==> src/rtl/src_pkg.sv <==
// Shared definitions for the ping-pong source buffer: loader FSM states and
// the bank constants the loader and p_ctrl both rely on.
package src_pkg;

    typedef enum logic [1:0] {IDLE, FILL, WAIT, DONE} ld_state_t;

    localparam int   BANKS   = 2;
    localparam logic P_RESET = 1'b1;

endpackage

==> src/rtl/src_loader_if.sv <==
// Valid/ready word stream feeding the source loader.
interface src_loader_if #(
    parameter int DATA_W = 32
);
    logic              s_valid;
    logic [DATA_W-1:0] s_data;
    logic              s_last;
    logic              s_ready;

    modport master (output s_valid, s_data, s_last, input s_ready);
    modport slave  (input s_valid, s_data, s_last, output s_ready);
endinterface

==> src/rtl/bank_cnt.sv <==
// Per-bank word counter: supplies the write address and flags the accepted
// word that closes the bank (terminal count or end of stream).
module bank_cnt #(
    parameter int DEPTH  = 16,
    parameter int ADDR_W = $clog2(DEPTH)
) (
    input  logic              clk,
    input  logic              rst,
    input  logic              clr,
    input  logic              acc,
    input  logic              last,
    output logic [ADDR_W-1:0] waddr,
    output logic [ADDR_W:0]   cnt_inc,
    output logic              close
);
    localparam logic [ADDR_W:0] TERM = (ADDR_W+1)'(DEPTH);

    logic [ADDR_W:0] wcnt_d, wcnt_q;

    assign waddr   = wcnt_q[ADDR_W-1:0];
    assign cnt_inc = wcnt_q + (ADDR_W+1)'(1);
    assign close   = acc & (last | (cnt_inc == TERM));

    always_comb begin
        wcnt_d = wcnt_q;
        if (clr || close) begin
            wcnt_d = '0;
        end else if (acc) begin
            wcnt_d = cnt_inc;
        end
    end

    always_ff @(posedge clk or posedge rst) begin
        if (rst) begin
            wcnt_q <= '0;
        end else begin
            wcnt_q <= wcnt_d;
        end
    end

endmodule

==> src/rtl/src_loader.sv <==
// Producer side of the ping-pong source buffer: streams words into the free
// bank, publishes full banks on src_en and frees them on s_fin_in.
module src_loader
    import src_pkg::*;
#(
    parameter int DATA_W = 32,
    parameter int DEPTH  = 16,
    parameter int ADDR_W = $clog2(DEPTH)
) (
    input  logic              clk,
    input  logic              rst,
    input  logic              run,
    src_loader_if.slave       s,
    input  logic              p,
    input  logic              s_fin_in,
    output logic              wr_en,
    output logic              wr_bank,
    output logic [ADDR_W-1:0] wr_addr,
    output logic [DATA_W-1:0] wr_data,
    output logic [BANKS-1:0]  src_en,
    output logic [ADDR_W:0]   len0,
    output logic [ADDR_W:0]   len1,
    output logic              src_fin
);
    ld_state_t         state_d, state_q;
    logic              wp_d, wp_q;
    logic [BANKS-1:0]  src_en_d, src_en_q;
    logic [ADDR_W:0]   len0_d, len0_q, len1_d, len1_q;
    logic              src_fin_d, src_fin_q;
    logic              wr_en_d, wr_en_q, wr_bank_d, wr_bank_q;
    logic [ADDR_W-1:0] wr_addr_d, wr_addr_q;
    logic [DATA_W-1:0] wr_data_d, wr_data_q;
    logic              close_d, close_q, last_d, last_q;
    logic [ADDR_W:0]   plen_d, plen_q;

    logic              ready, acc, close;
    logic [ADDR_W-1:0] waddr;
    logic [ADDR_W:0]   cnt_inc;

    assign ready     = (state_q == FILL) & ~src_en_q[wp_q];
    assign acc       = s.s_valid & ready;
    assign s.s_ready = ready;

    bank_cnt #(.DEPTH(DEPTH), .ADDR_W(ADDR_W)) u_cnt (
        .clk     (clk),
        .rst     (rst),
        .clr     (~run),
        .acc     (acc),
        .last    (s.s_last),
        .waddr   (waddr),
        .cnt_inc (cnt_inc),
        .close   (close)
    );

    always_comb begin
        state_d   = state_q;
        wp_d      = wp_q;
        src_en_d  = src_en_q;
        len0_d    = len0_q;
        len1_d    = len1_q;
        src_fin_d = src_fin_q;
        wr_en_d   = 1'b0;
        wr_bank_d = wr_bank_q;
        wr_addr_d = wr_addr_q;
        wr_data_d = wr_data_q;
        close_d   = 1'b0;
        last_d    = 1'b0;
        plen_d    = plen_q;
        if (!run) begin
            state_d   = IDLE;
            wp_d      = P_RESET;
            src_en_d  = '0;
            len0_d    = '0;
            len1_d    = '0;
            src_fin_d = 1'b0;
            wr_bank_d = P_RESET;
            wr_addr_d = '0;
            wr_data_d = '0;
            plen_d    = '0;
        end else begin
            if (s_fin_in) begin
                src_en_d[p] = 1'b0;
            end
            // Publish a closed bank one edge late, when its last write lands.
            if (close_q) begin
                src_en_d[wr_bank_q] = 1'b1;
                if (wr_bank_q) len1_d = plen_q;
                else           len0_d = plen_q;
                if (last_q) src_fin_d = 1'b1;
            end
            if (acc) begin
                wr_en_d   = 1'b1;
                wr_bank_d = wp_q;
                wr_addr_d = waddr;
                wr_data_d = s.s_data;
            end
            if (close) begin
                close_d = 1'b1;
                last_d  = s.s_last;
                plen_d  = cnt_inc;
                wp_d    = ~wp_q;
            end
            case (state_q)
                IDLE: state_d = FILL;
                // A free returned on this same edge counts, so no bubble.
                FILL: if (close) state_d = s.s_last ? DONE
                                         : (src_en_d[~wp_q] ? WAIT : FILL);
                WAIT: if (!src_en_q[wp_q]) state_d = FILL;
                DONE: state_d = DONE;
                default: state_d = IDLE;
            endcase
        end
    end

    always_ff @(posedge clk or posedge rst) begin
        if (rst) begin
            state_q   <= IDLE;
            wp_q      <= P_RESET;
            src_en_q  <= '0;
            len0_q    <= '0;
            len1_q    <= '0;
            src_fin_q <= 1'b0;
            wr_en_q   <= 1'b0;
            wr_bank_q <= P_RESET;
            wr_addr_q <= '0;
            wr_data_q <= '0;
            close_q   <= 1'b0;
            last_q    <= 1'b0;
            plen_q    <= '0;
        end else begin
            state_q   <= state_d;
            wp_q      <= wp_d;
            src_en_q  <= src_en_d;
            len0_q    <= len0_d;
            len1_q    <= len1_d;
            src_fin_q <= src_fin_d;
            wr_en_q   <= wr_en_d;
            wr_bank_q <= wr_bank_d;
            wr_addr_q <= wr_addr_d;
            wr_data_q <= wr_data_d;
            close_q   <= close_d;
            last_q    <= last_d;
            plen_q    <= plen_d;
        end
    end

    assign wr_en   = wr_en_q;
    assign wr_bank = wr_bank_q;
    assign wr_addr = wr_addr_q;
    assign wr_data = wr_data_q;
    assign src_en  = src_en_q;
    assign len0    = len0_q;
    assign len1    = len1_q;
    assign src_fin = src_fin_q;

endmodule

==> src/flat_wrapper.sv <==
// flat-port wrapper written by rule: the top's interface ports become plain ports
module src_loader_flat import src_pkg::*;
#(
    parameter int DATA_W = 32,
    parameter int DEPTH  = 16,
    parameter int ADDR_W = $clog2(DEPTH)
)
  (clk, rst, run, p, s_fin_in, wr_en, wr_bank, wr_addr, wr_data, src_en, len0, len1, src_fin, s_s_valid, s_s_data, s_s_last, s_s_ready);
  src_loader_if #(.DATA_W(DATA_W)) s_i ();
  input  logic clk;
  input  logic rst;
  input  logic run;
  input  logic p;
  input  logic s_fin_in;
  output logic wr_en;
  output logic wr_bank;
  output logic [ADDR_W-1:0] wr_addr;
  output logic [DATA_W-1:0] wr_data;
  output logic [BANKS-1:0] src_en;
  output logic [ADDR_W:0] len0;
  output logic [ADDR_W:0] len1;
  output logic src_fin;
  input wire logic [$bits(s_i.s_valid)-1:0] s_s_valid;
  input wire logic [$bits(s_i.s_data)-1:0] s_s_data;
  input wire logic [$bits(s_i.s_last)-1:0] s_s_last;
  output wire logic [$bits(s_i.s_ready)-1:0] s_s_ready;
  assign s_i.s_valid = s_s_valid;
  assign s_i.s_data = s_s_data;
  assign s_i.s_last = s_s_last;
  assign s_s_ready = s_i.s_ready;
  src_loader #(.DATA_W(DATA_W), .DEPTH(DEPTH), .ADDR_W(ADDR_W)) u_core (.clk(clk), .rst(rst), .run(run), .s(s_i), .p(p), .s_fin_in(s_fin_in), .wr_en(wr_en), .wr_bank(wr_bank), .wr_addr(wr_addr), .wr_data(wr_data), .src_en(src_en), .len0(len0), .len1(len1), .src_fin(src_fin));
endmodule
==> config.mk <==
export PLATFORM = ihp-sg13g2
export DESIGN_NAME = src_loader_flat
export DESIGN_NICKNAME = d
export VERILOG_FILES = /design/src/rtl/src_pkg.sv /design/src/rtl/src_loader_if.sv /design/src/rtl/bank_cnt.sv /design/src/rtl/src_loader.sv /design/src/flat_wrapper.sv
export SDC_FILE = /design/constraint.sdc
export NUM_CORES = 1
export LEC_CHECK = 0
export BUFFER_PORTS_ARGS = -buffer_cell sg13g2_buf_2
export CORE_ASPECT_RATIO = 0.5
export CORE_MARGIN = 25
export CORE_UTILIZATION = 50
export DETAILED_ROUTE_END_ITERATION = 8
export HOLD_SLACK_MARGIN = 0.05
export PLACE_DENSITY = 0.78
export SYNTH_ARGS = -nofsm -noshare
export SYNTH_HDL_FRONTEND = slang
export SYNTH_SLANG_ARGS = --single-unit
export TNS_END_PERCENT = 10
==> constraint.sdc <==
create_clock -name clk -period 2.81 [get_ports clk]
set_clock_uncertainty 0.15 [all_clocks]
set_input_delay 0.562 -clock clk [delete_from_list [all_inputs] [get_ports clk]]
set_output_delay 0.562 -clock clk [all_outputs]
set_load 0.005 [all_outputs]
==> ihp-sg13g2_excerpts/config.mk <==
# Some lines of ihp-sg13g2/config.mk
# The design's config.mk overrides what is set with ?=.
export DONT_USE_CELLS += \
sg13g2_lgcp_1 \
sg13g2_sighold \
sg13g2_slgcp_1 \
sg13g2_dfrbp_2
export CORE_MARGIN ?= 17.5
export PLACE_DENSITY ?= 0.65
export MIN_ROUTING_LAYER    ?= Metal2
export MAX_ROUTING_LAYER    ?= Metal5
==> ihp-sg13g2_excerpts/tech.lef <==
# Some lines of ihp-sg13g2/lef/sg13g2_tech.lef
LAYER Metal1
  TYPE ROUTING ;
  DIRECTION HORIZONTAL ;
  PITCH 0.42 ;
  WIDTH 0.16 ;
END Metal1
LAYER Metal2
  TYPE ROUTING ;
  DIRECTION VERTICAL ;
  PITCH 0.48 ;
  WIDTH 0.20 ;
END Metal2
LAYER Metal3
  TYPE ROUTING ;
  DIRECTION HORIZONTAL ;
  PITCH 0.42 ;
  WIDTH 0.20 ;
END Metal3
LAYER Metal4
  TYPE ROUTING ;
  DIRECTION VERTICAL ;
  PITCH 0.48 ;
  WIDTH 0.20 ;
END Metal4
LAYER Metal5
  TYPE ROUTING ;
  DIRECTION HORIZONTAL ;
  PITCH 0.42 ;
  WIDTH 0.20 ;
END Metal5
# Some lines of ihp-sg13g2/lef/sg13g2_stdcell.lef
SITE CoreSite
  CLASS CORE ;
  SIZE 0.48 BY 3.78 ;
END CoreSite
==> ihp-sg13g2_excerpts/setRC.tcl <==
# Some lines of ihp-sg13g2/setRC.tcl
# Resistance in kohm and capacitance in pF, per um of wire. Final timing uses extracted values instead.
set_layer_rc -layer Metal2 -resistance 2.53519E-03 -capacitance 1.69121E-04
set_layer_rc -layer Metal3 -resistance 1.54329E-03 -capacitance 1.82832E-04
set_layer_rc -layer Metal4 -resistance 6.31424E-04 -capacitance 1.66454E-04
set_layer_rc -layer Metal5 -resistance 6.84051E-04 -capacitance 8.57431E-05
set_wire_rc -signal -resistance 2.07259E-03 -capacitance 1.73072E-04
set_wire_rc -clock -resistance 2.48603E-03 -capacitance 1.44812E-04
==> ihp-sg13g2_excerpts/cells.lib <==
/* Parts of the Liberty data used for synthesis and timing (excerpt, values as in the source).
   Cells: for some kinds of gate, the type with the most instances after synthesis of the first run.
   Some cells of the worst setup path after layout of the first run are included. Some of that
   path's arcs have their delay table, with only the index points near the path's slews and loads.
   Where several tables fit an arc's edges, the slowest sets its delay; tables that set no delay on
   this path are left out. Other cells, attributes and tables are omitted. */
/* ihp-sg13g2/lib/sg13g2_stdcell_typ_1p20V_25C.lib */
library (sg13g2_stdcell_typ_1p20V_25C) {
  delay_model : table_lookup;
  capacitive_load_unit (1,pf);
  leakage_power_unit : "1pW";
  time_unit : "1ns";
  voltage_unit : "1V";
  nom_temperature : 25;
  nom_voltage : 1.2;
  operating_conditions (sg13g2_stdcell_typ_1p20V_25C) {
    process : 1;
    temperature : 25;
    voltage : 1.2;
  }
  lu_table_template (TIMING_DELAY_7x7ds1) {
    variable_1 : input_net_transition;
    variable_2 : total_output_net_capacitance;
  }
  cell (sg13g2_a21oi_1) {
    area : 9.072;
    cell_leakage_power : 114.477;
    pin (Y) {
      direction : "output";
      function : "!((A1*A2)+B1)";
    }
    pin (A1) {
      direction : "input";
      capacitance : 0.00301392;
    }
    pin (A2) {
      direction : "input";
      capacitance : 0.00304949;
    }
    pin (B1) {
      direction : "input";
      capacitance : 0.00287829;
    }
  }
  cell (sg13g2_buf_1) {
    area : 7.2576;
    cell_leakage_power : 110.317;
    pin (X) {
      direction : "output";
      function : "A";
    }
    pin (A) {
      direction : "input";
      capacitance : 0.00226339;
    }
  }
  cell (sg13g2_buf_2) {
    area : 9.072;
    pin (X) {
      direction : "output";
      function : "A";
      timing () {
        related_pin : "A";
        timing_sense : positive_unate;
        timing_type : combinational;
        cell_rise (TIMING_DELAY_7x7ds1) {
          index_1 ("0.0186, 0.0966");
          index_2 ("0.001, 0.0468");
          values ( \
            "0.0560683, 0.126202", \
            "0.0935084, 0.164723" \
          );
        }
      }
    }
    pin (A) {
      direction : "input";
      capacitance : 0.00261926;
    }
  }
  cell (sg13g2_dfrbpq_1) {
    area : 48.9888;
    cell_leakage_power : 510.516;
    pin (Q) {
      direction : "output";
      function : "IQ";
      timing () {
        related_pin : "CLK";
        timing_sense : non_unate;
        timing_type : rising_edge;
        cell_rise (TIMING_DELAY_7x7ds1) {
          index_1 ("0.0186, 0.0966, 0.174");
          index_2 ("0.0234, 0.039");
          values ( \
            "0.221556, 0.264872", \
            "0.259702, 0.303134", \
            "0.28525, 0.328671" \
          );
        }
      }
    }
    pin (CLK) {
      direction : "input";
      capacitance : 0.00276968;
    }
    pin (D) {
      direction : "input";
      capacitance : 0.00141962;
    }
    pin (RESET_B) {
      direction : "input";
      capacitance : 0.00508666;
    }
    ff (IQ,IQN) {
      clear : "RESET_B'";
      clocked_on : "CLK";
      next_state : "D";
    }
  }
  cell (sg13g2_mux2_2) {
    area : 19.9584;
    pin (X) {
      direction : "output";
      function : "(!S*A0)+(S*A1)";
      timing () {
        related_pin : "S";
        timing_sense : negative_unate;
        timing_type : combinational;
        when : "(A0 * !A1)";
        cell_fall (TIMING_DELAY_7x7ds1) {
          index_1 ("0.0186, 0.0966, 0.174, 0.3294");
          index_2 ("0.001, 0.0468");
          values ( \
            "0.15996, 0.238554", \
            "0.193317, 0.272163", \
            "0.214624, 0.293276", \
            "0.245266, 0.323874" \
          );
        }
      }
    }
    pin (A0) {
      direction : "input";
      capacitance : 0.00277208;
    }
    pin (A1) {
      direction : "input";
      capacitance : 0.00287527;
    }
    pin (S) {
      direction : "input";
      capacitance : 0.00504218;
    }
  }
  cell (sg13g2_nand2_1) {
    area : 7.2576;
    cell_leakage_power : 81.2456;
    pin (Y) {
      direction : "output";
      function : "!(A*B)";
    }
    pin (A) {
      direction : "input";
      capacitance : 0.00288593;
    }
    pin (B) {
      direction : "input";
      capacitance : 0.00297812;
    }
  }
  cell (sg13g2_nor2b_1) {
    area : 9.072;
    pin (Y) {
      direction : "output";
      function : "!(A+!B_N)";
      timing () {
        related_pin : "A";
        timing_sense : negative_unate;
        timing_type : combinational;
        cell_rise (TIMING_DELAY_7x7ds1) {
          index_1 ("0.0186, 0.0966");
          index_2 ("0.001, 0.0234");
          values ( \
            "0.035322, 0.168088", \
            "0.0582541, 0.20336" \
          );
        }
      }
    }
    pin (A) {
      direction : "input";
      capacitance : 0.00292348;
    }
    pin (B_N) {
      direction : "input";
      capacitance : 0.00226593;
    }
  }
  cell (sg13g2_o21ai_1) {
    area : 9.072;
    cell_leakage_power : 126.64;
    pin (Y) {
      direction : "output";
      function : "!((A1+A2)*B1)";
    }
    pin (A1) {
      direction : "input";
      capacitance : 0.00337155;
    }
    pin (A2) {
      direction : "input";
      capacitance : 0.0033406;
    }
    pin (B1) {
      direction : "input";
      capacitance : 0.00320963;
    }
  }
}
-- Word level (Yosys, flattened, before mapping)
Cells that the tools add are included.
- register bits: 66
- output and inout bits: 52
- logic and storage cells: 98
- add/subtract/negate cells: 1
- order comparisons: 6
- equality and inequality tests: 12
- muxes and demuxes: 46
- bitwise logic cells: 10
- reductions and logical operators: 9
- operators with widths (kind ; count):
    32-bit 2-to-1 mux ; 2
    5-bit 2-to-1 mux ; 10
    2-bit 2-to-1 mux ; 10
    1-bit 2-to-1 mux ; 19
    2-bit by 1-bit inequality test with 1-bit output, second input constant ; 5
    1-bit by 2-bit less-than comparator with 1-bit output, second input constant ; 4
    4-bit 2-to-1 mux ; 2
    2-bit case mux with 4 select lines ; 1
    2-bit AND reduction ; 4
    3-bit inequality test, second input constant ; 2
    5-bit by 1-bit adder with 5-bit output, second input constant ; 1
    5-bit equality test, second input constant ; 1
    2-bit equality test, second input constant ; 2
    1-bit AND ; 3
    1-bit inverter ; 3
    2-bit AND ; 1
    1-bit demux with 1-bit select ; 2
    2-bit by 1-bit equality test with 1-bit output, second input constant ; 1
    1-bit >= comparator, second input constant ; 2
    1-bit logical AND ; 2
    2-bit logical NOT ; 1
    2-bit inequality test, second input constant ; 1
    2-bit inverter ; 1
    2-bit bitwise OR ; 1
    other kinds (3) ; 3

-- Longest topological paths before layout
Gate-level depths: netlist of the first run.
- word-level depth: 18
- gate-level depth with buffers: 7
- depth with buffers taken out: 4

-- Cells and area by module
Synthesis of the first run repeated with hierarchy kept, for this count alone.
- cell total of the unflattened synthesis: 304
- area, all modules: 5421.4 sq um
- modules (own cells, without submodules) (module ; instances ; cells each ; area an instance (sq um)):
    src_loader ; 1 ; 264 ; 4833.5
    bank_cnt ; 1 ; 40 ; 587.9

-- Least setup slack after synthesis of the first run
Ideal clock, no wire load.
- kind: in2reg
- start: input port s_s_valid
- end: register u_core.u_cnt.wcnt_q[3]
- setup time: 0.126 ns
- data arrival time: 1.186 ns
- data required time: 2.534 ns
- setup slack: 1.348 ns
- cell stages on the path: 6
- path buffers: 2
- path through: nand3b_1 -> or2_1 -> buf_1 -> buf_4 -> or4_1 -> a21oi_1
- cells in the longest elaborated chain, start to end: 4
- elaborated cells on any way between the ends: 5
- ends and longest elaborated chain (item ; RTL line ; text):
    from (decl) ; flat_wrapper.sv:23 ; input wire logic [$bits(s_i.s_valid)-1:0] s_s_valid;
    1-bit AND * ; src_loader.sv:41 ; assign acc = s.s_valid & ready;
    1-bit AND ; bank_cnt.sv:22 ; assign close = acc & (last | (cnt_inc == TERM));
    1-bit logical OR ; bank_cnt.sv:26 ; if (clr || close) begin
    5-bit 2-to-1 mux or 2-bit nonzero test (tied branches) ; n/a ;
    to (signal assigned) ; bank_cnt.sv:37 ; wcnt_q <= wcnt_d;
    to (decl) ; bank_cnt.sv:18 ; logic [ADDR_W:0] wcnt_d, wcnt_q;
Every way passes the cells marked *; elsewhere a longest branch is shown, timed or not.
A chain may end at the register's enable or synchronous reset.

-- Final worst setup path of the first run
- start: register u_core.wp_q
- end: output port s_s_ready
- cells in the longest elaborated chain, start to end: 4
- ends and longest elaborated chain (item ; RTL line ; text):
    from (decl) ; src_loader.sv:26 ; logic wp_d, wp_q;
    from (signal assigned) ; src_loader.sv:132 ; wp_q <= wp_d;
    1-bit 2-to-1 mux (implied by the code) (2 in a row) ; src_loader.sv:40 ; assign ready = (state_q == FILL) & ~src_en_q[wp_q];
    1-bit inverter ; src_loader.sv:40 ;
    1-bit AND ; src_loader.sv:40 ;
    to (decl) ; flat_wrapper.sv:26 ; output wire logic [$bits(s_i.s_ready)-1:0] s_s_ready;
Every way passes these cells. The select of a mux whose other input is x is not followed.

-- Cells and area after synthesis of the first run, for the excerpt's cell types
- instances and area (library cell ; count ; area of all instances (sq um)):
    nand2_1 ; 96 ; 696.7
    dfrbpq_1 ; 66 ; 3233.3
    a21oi_1 ; 59 ; 535.2
    buf_1 ; 16 ; 116.1
    o21ai_1 ; 8 ; 72.6
    nor2b_1 ; 4 ; 36.3
    buf_2 ; 3 ; 27.2
    mux2_2 ; 1 ; 20.0
    other types (21) ; 61 ; 655.0
    total ; 314 ; 5392.4

-- Slew, load and delay along the final worst setup path of the first run
Extracted parasitics: loads include the wires, and delays are computed at the effective capacitance, not at the whole load.
- kind: reg2out
- launch clock arrival: 0.2863 ns
- arcs (library cell ; arc ; transitions ; input wire delay (ns) ; input transition (ns) ; load capacitance (pF) ; arc delay (ns) ; output arrival (ns)):
    dfrbpq_1 ; CLK to Q ; rise to rise ; 0.0000 ; 0.0272 ; 0.0248 ; 0.2294 ; 0.5157
    mux2_2 ; S to X ; rise to fall ; 0.0003 ; 0.1065 ; 0.0222 ; 0.2323 ; 0.7483
    nor2b_1 ; A to Y ; fall to rise ; 0.0003 ; 0.0648 ; 0.0033 ; 0.0631 ; 0.8117
    buf_2 ; A to X ; rise to rise ; 0.0000 ; 0.0536 ; 0.0085 ; 0.0844 ; 0.8961
- data arrival time: 0.8962 ns
- data required time: 2.0980 ns
- setup slack: 1.2018 ns

==> results of run 1 <==
-- state kept, by name (all words and copies together), names as in the netlist, 2 cells and up --
name,flops
u_core.plen_q,5
u_core.len0,5
u_core.src_en,2
u_core.len1,5
u_core.u_cnt.wcnt_q,5
u_core.state_q,2
u_core.wr_data,32
u_core.wr_addr,4
-- stage by stage --
step / worst slack (ns) / std cells
after floorplan: 0.736 / 314
after global placement: 0.980 / 419
after detailed placement: 0.927 / 419
final: 1.20 / 450
after CTS: 1.18 / 450
after global routing: 1.05 / 450
-- layout make-up --
| type | instances | area [um2] |
|---|---|---|
| Clock inverter | 14 | 76.2 |
| Clock buffer | 17 | 749 |
| Multi-Input combinational cell | 218 | 1900 |
| Inverter | 7 | 38.1 |
| Sequential cell | 66 | 3230 |
| Fill cell | 482 | 3420 |
| Timing Repair Buffer | 128 | 1090 |
-- routing by layer --
| metal | track usage (%) | vias up | wire length (um) |
|---|---|---|---|
| Metal1 | - | 1356 | - |
| Metal2 | 17.9 | 1172 | 6620 |
| Metal3 | 9.65 | 56 | 4700 |
| Metal4 | 0 | 0 | 220 |
| Metal5 | 0 | - | 0 |
-- worst min-delay path by stage --
| stage | start | end | slack, ns | cells past startpoint |
|---|---|---|---|---|
| final | u_core.src_fin | u_core.src_fin | 0.13 | 2 |
| after global routing | u_core.wr_data[1] | u_core.wr_data[1] | 0.17 | 2 |
| after CTS | u_core.src_fin | u_core.src_fin | 0.14 | 2 |
| after detailed placement | u_core.src_fin | u_core.src_fin | 0.13 | 2 |
| after global placement | u_core.src_fin | u_core.src_fin | 0.13 | 2 |
| after floorplan | u_core.src_fin | u_core.src_fin | 0.12 | 2 |
-- power by group through the flow --
stage | sequential [mW] | combinational [mW] | clock, mW
floorplan | 1.35 | 0.0838 | 0
global placement | 1.34 | 0.145 | 0
global route | 1.34 | 0.169 | 1.28
finish | 1.34 | 0.149 | 1.22
CTS | 1.34 | 0.151 | 1.23
detailed placement | 1.35 | 0.150 | 0
-- critical path: stages (launching register included) --
cell,delay [ns]
dfrbpq_1,0.23
mux2_2,0.23
nor2b_1,0.06
buf_2,0.08
-- logic make-up after synthesis --
| family | count (synthesis) | share of synthesized area [%] |
|---|---|---|
| simple gates | 140 | 21.1 |
| compound gates | 73 | 12.7 |
| flops | 66 | 60.0 |
| buf+inv | 30 | 4.78 |
| xor+xnor | 4 | 1.08 |
| mux | 1 | 0.370 |
-- synth_stat cells, types with 2 or more instances --
master / count
nor3_1: 2
nor2_1: 4
nor2b_1: 4
dfrbpq_1: 66
buf_8: 2
and3_1: 2
nand2_1: 96
inv_1: 7
or4_1: 4
a21oi_1: 59
o21ai_1: 8
buf_4: 2
xnor2_1: 3
a21o_1: 3
or2_1: 2
nand4_1: 5
buf_2: 3
and2_1: 2
nand2b_1: 7
a221oi_1: 2
buf_1: 16
nand3_1: 8
==> flow_summary.toml, run 1 <==
[logic_synthesis]
yosys_warnings = 1
ys_seq_elements = 66
synth_top_area_share_pct = 60.0
synth_ff_type = "dfrbpq_1"
synthDistinctLibCells = 29
avgSynthCellArea_um2 = 17.2
syn_inst = 314
synthTopCellsByArea = "dfrbpq_1, nand2_1, a21oi_1"
yosysTopAreaCell = "dfrbpq_1"
synth_nets = 353
seq_area_frac_synth_pct = 60.0
netlist_area_um2 = 5390

[cts]
clk_pin_slew_ns = 0.03
cts.repair.resized = 0
cts-buffers-inserted = 17
postCtsSetupBuffers = 0
cts_tree = "built"
clockRootBuffer = "buf_8"
clock_sinks = 66
cts_hold_buf = 0
cts.htree.levels = 4
cts_buffer_depth = 2
insertion_delay_ns = 0.29

[timing]
maxSlewHeadroom_pct = 89.9
tightest_slew_ns = 0.253
hold_viol_final = 0
fanout_violations = 1
max_freq_ghz = 0.622
timing.hold.ws_ns = 0.131
drv_slew = 0
rsz0062_at_grt = "no"
period_minus_slack_ns = 1.61
post-route-period-util_pct = 57.2
fin_tns_setup_ns = 0
setup_violations = 0

[drt]
routedWlPerCell_um = 25.7
drtAntennaViolNets = 0
drt_first_pass_iters = 4
first_iter_violations = 193
vias = 2584
wl_um = 11500
drc = 0
drt-vias-per-instance = 5.74

[power]
intPower_mw = 2.25
seqPwrFrac_pct = 49.4
power_leakage_nw = 269
peakVddDrop_mv = 5.54
total_power_mw = 2.70
power_switching_uw = 453
swShare_pct = 16.8
power.density_nw_per_um2 = 381
clockPowerShare_pct = 45.1
comb_power_share_pct = 5.5

[placement]
port_buffers = 90
dpl_cell_area_um2 = 6270
place.detailed.hpwl_um = 8990
place_congestion = 0.533

[critical_path]
startpoint = "u_core.wp_q"
r2r_start = "u_core.wp_q"
rr_endpoint = "u_core.wr_data[12]"
worst_ep_arrival_time_ns = 0.90
worstRegToRegCells = 7
crit_path_end_kind = "output pin"
setup.worst_path.start_class = "register"
path_class = "reg -> out"
cp-endpoint = "s_s_ready"
reg2reg_slack_ns = 1.20
worst_ep_required_time_ns = 2.10
crit_fanout = 5

[die]
core_um2 = 10500
initial_core_util_pct = 51.3
ios = 91
fp.dieW_um = 197
die_h_um = 123
fp-row-count = 19
taps = 0
die-area_um2 = 24300

[job]
max-cap-violations = 0

[finish]
antenna_cells = 0
design_area_um2 = 7090
finalNetCount = 477
layout_commonest_cell = "nand2_1"
final_util_pct = 67.5
drive_gt1_share_pct = 24.7
syn_to_final_growth_pct = 31.5
final_cell_mix = "nand2_1, buf_2, dfrbpq_1"

[grt]
grt_pass1_vias = 2729
antenna_found_initial = 0
grt_use_total_pct = 6.66
grt_pass1_wl_um = 18600
grt_overflow = 0
grt_max_degree = 17

[outcome]
violations = "fanout limit"
status = "finished, violations left"

[hold_path]
hold_path_class = "reg -> reg"
No activity file was read; power rests on OpenSTA's default activity.
==> run 2, diff against run 1 <==
Settings changed: CORE_UTILIZATION 50 to 47, PLACE_DENSITY 0.78 to 0.77.
Clock period 2.81 ns to 1.4 ns, I/O delays scaled along.
==> run 2 against run 1 <==
Effect of this change:
- critical path depth is the same
- highest routed layer is now Metal5
- non-clock buffer count grew 47
- the flow still finishes with violations (fanout limit)
- core utilization grew 5.0 points
==> flow_summary.toml, run 2 (synthesis gave the netlist of run 1 again) <==
[critical_path]
crit_fanout = 5
worst_ep_required_time_ns = 0.97
crit_path_end_kind = "output pin"
setup.worst_path.start_class = "register"
path_class = "reg -> out"
startpoint = "u_core.wp_q"
r2r_start = "u_core.wp_q"
worst_ep_arrival_time_ns = 0.90

[cts]
cts.htree.levels = 4
clockRootBuffer = "buf_8"
cts-buffers-inserted = 17
insertion_delay_ns = 0.29
cts_tree = "built"
cts_buffer_depth = 2
clock_sinks = 66
clk_pin_slew_ns = 0.03
postCtsSetupBuffers = 0

[job]
max-cap-violations = 0

[die]
ios = 91
die-area_um2 = 25300
fp-row-count = 19
core_um2 = 10800
taps = 0
fp.dieW_um = 201
die_h_um = 126
initial_core_util_pct = 49.8

[timing]
hold_viol_final = 0
tightest_slew_ns = 0.192
setup_violations = 0
drv_slew = 0
period_minus_slack_ns = 1.33
fin_tns_setup_ns = 0
maxSlewHeadroom_pct = 92.3
max_freq_ghz = 0.751
fanout_violations = 1
timing.hold.ws_ns = 0.112
rsz0062_at_grt = "no"
post-route-period-util_pct = 95.1
setup_ws_ns = 0.0693

[hold_path]
holdCritStartpoint = "run"
hold_path_class = "in -> reg"

[drt]
routed-wl-metal3_um = 4610
drt_first_pass_iters = 4
first_iter_violations = 186
wl_um = 12300
drt-vias-per-instance = 5.64
wirelength_metal2_um = 7430
metal4_length_um = 254
routedWlPerCell_um = 24.8
drtAntennaViolNets = 0
drc = 0
vias = 2801

[placement]
pre_cts_ws_ns = 0.0728
place.detailed.hpwl_um = 9330
dpl_cell_area_um2 = 6490
place_congestion = 0.547
port_buffers = 90

[grt]
grt_pass1_wl_um = 19700
antenna_found_initial = 0
grt_use_total_pct = 6.85
grt_pass1_vias = 2910
grt_overflow = 0
grt_max_degree = 17

[finish]
final_cell_mix = "buf_2, nand2_1, dfrbpq_1"
fill_cells = 463
layout_commonest_cell = "buf_2"
finalNetCount = 524
multi_input_area_um2 = 1900
largest_reg_flops = 32
antenna_cells = 0
syn_to_final_growth_pct = 45.4
drive_gt1_share_pct = 25.6
design_area_um2 = 7840
seqCellArea_um2 = 3230

[power]
seqPwrFrac_pct = 48.9
comb_power_share_pct = 7.1
intPower_mw = 4.59
clockPowerShare_pct = 44.0
swShare_pct = 16.4
power_leakage_nw = 257
power.density_nw_per_um2 = 700
power_switching_uw = 900
peakVddDrop_mv = 11.4

[outcome]
violations = "fanout limit"
status = "finished, violations left"
## run 2: changes by cell type in the layout (fill, tap and decap cells not counted)
cell	before	now
inv_2	0	1
inv_1	21	20
buf_2	91	100
dlygate4sd3_1	0	32
buf_8	1	7
## run 2: power groups by stage
stage               registers [mW]  clock network (mW)  logic (mW)
global placement              2.70                   0       0.324
CTS                           2.68                2.45       0.391
global route                  2.69                2.53       0.433
finish                        2.68                2.41       0.392
detailed placement            2.70                   0       0.334
floorplan                     2.70                   0       0.168
## run 2: cell type report
type                    instances  share of cell area [%]
flip-flops and latches         66                    41.2
multi-input cells             218                    24.3
repair buffers                175                    23.5
clock buffers                  17                    9.56
clock inverters                14                   0.972
inverters                       7                   0.509
## run 2: routing by layer
layer   up-vias  share of wire [%]  GRT usage, %
Metal5        -              0.073             0
Metal2     1269                 60          19.2
Metal4        3                2.1        0.0527
Metal3       73                 37          9.29
Metal1     1456                  -             -
## run 2: worst max-delay path: stages, from the launching register on
cell	delay, ns
dfrbpq_1	0.23
mux2_2	0.24
nor2b_1	0.06
buf_2	0.08
## run 2: path summary, 6_finish.rpt
kind | depth (start not counted) | endpoint | slack, ns
max | 3 | s_s_ready | 0.07
min | 3 | u_core.state_q[1] | 0.11
max reg2reg | 6 | u_core.u_cnt.wcnt_q[1] | 0.08
min reg2reg | 2 | u_core.src_fin | 0.14
max in group asynchronous | 4 | u_core.wr_data[18] | 0.68
min in group asynchronous | 2 | u_core.wr_data[26] | 0.15
## run 2: what timing repair did
item                                    4_1_cts  5_1_grt
endpoints found under the setup margin        0        1
hold buffers                                 32        0
endpoints found under the hold margin        32        0
resized for setup                             0        1
## run 2: per-stage QoR
step           power (mW)  utilization (%)  instances
5_1_grt              5.65             72.4        497
6_report             5.49             72.4        497
2_1_floorplan        2.86                -        314
4_1_cts              5.52             72.4        497
3_3_place_gp         3.02             60.0        434
3_5_place_dp         3.04             60.0        434
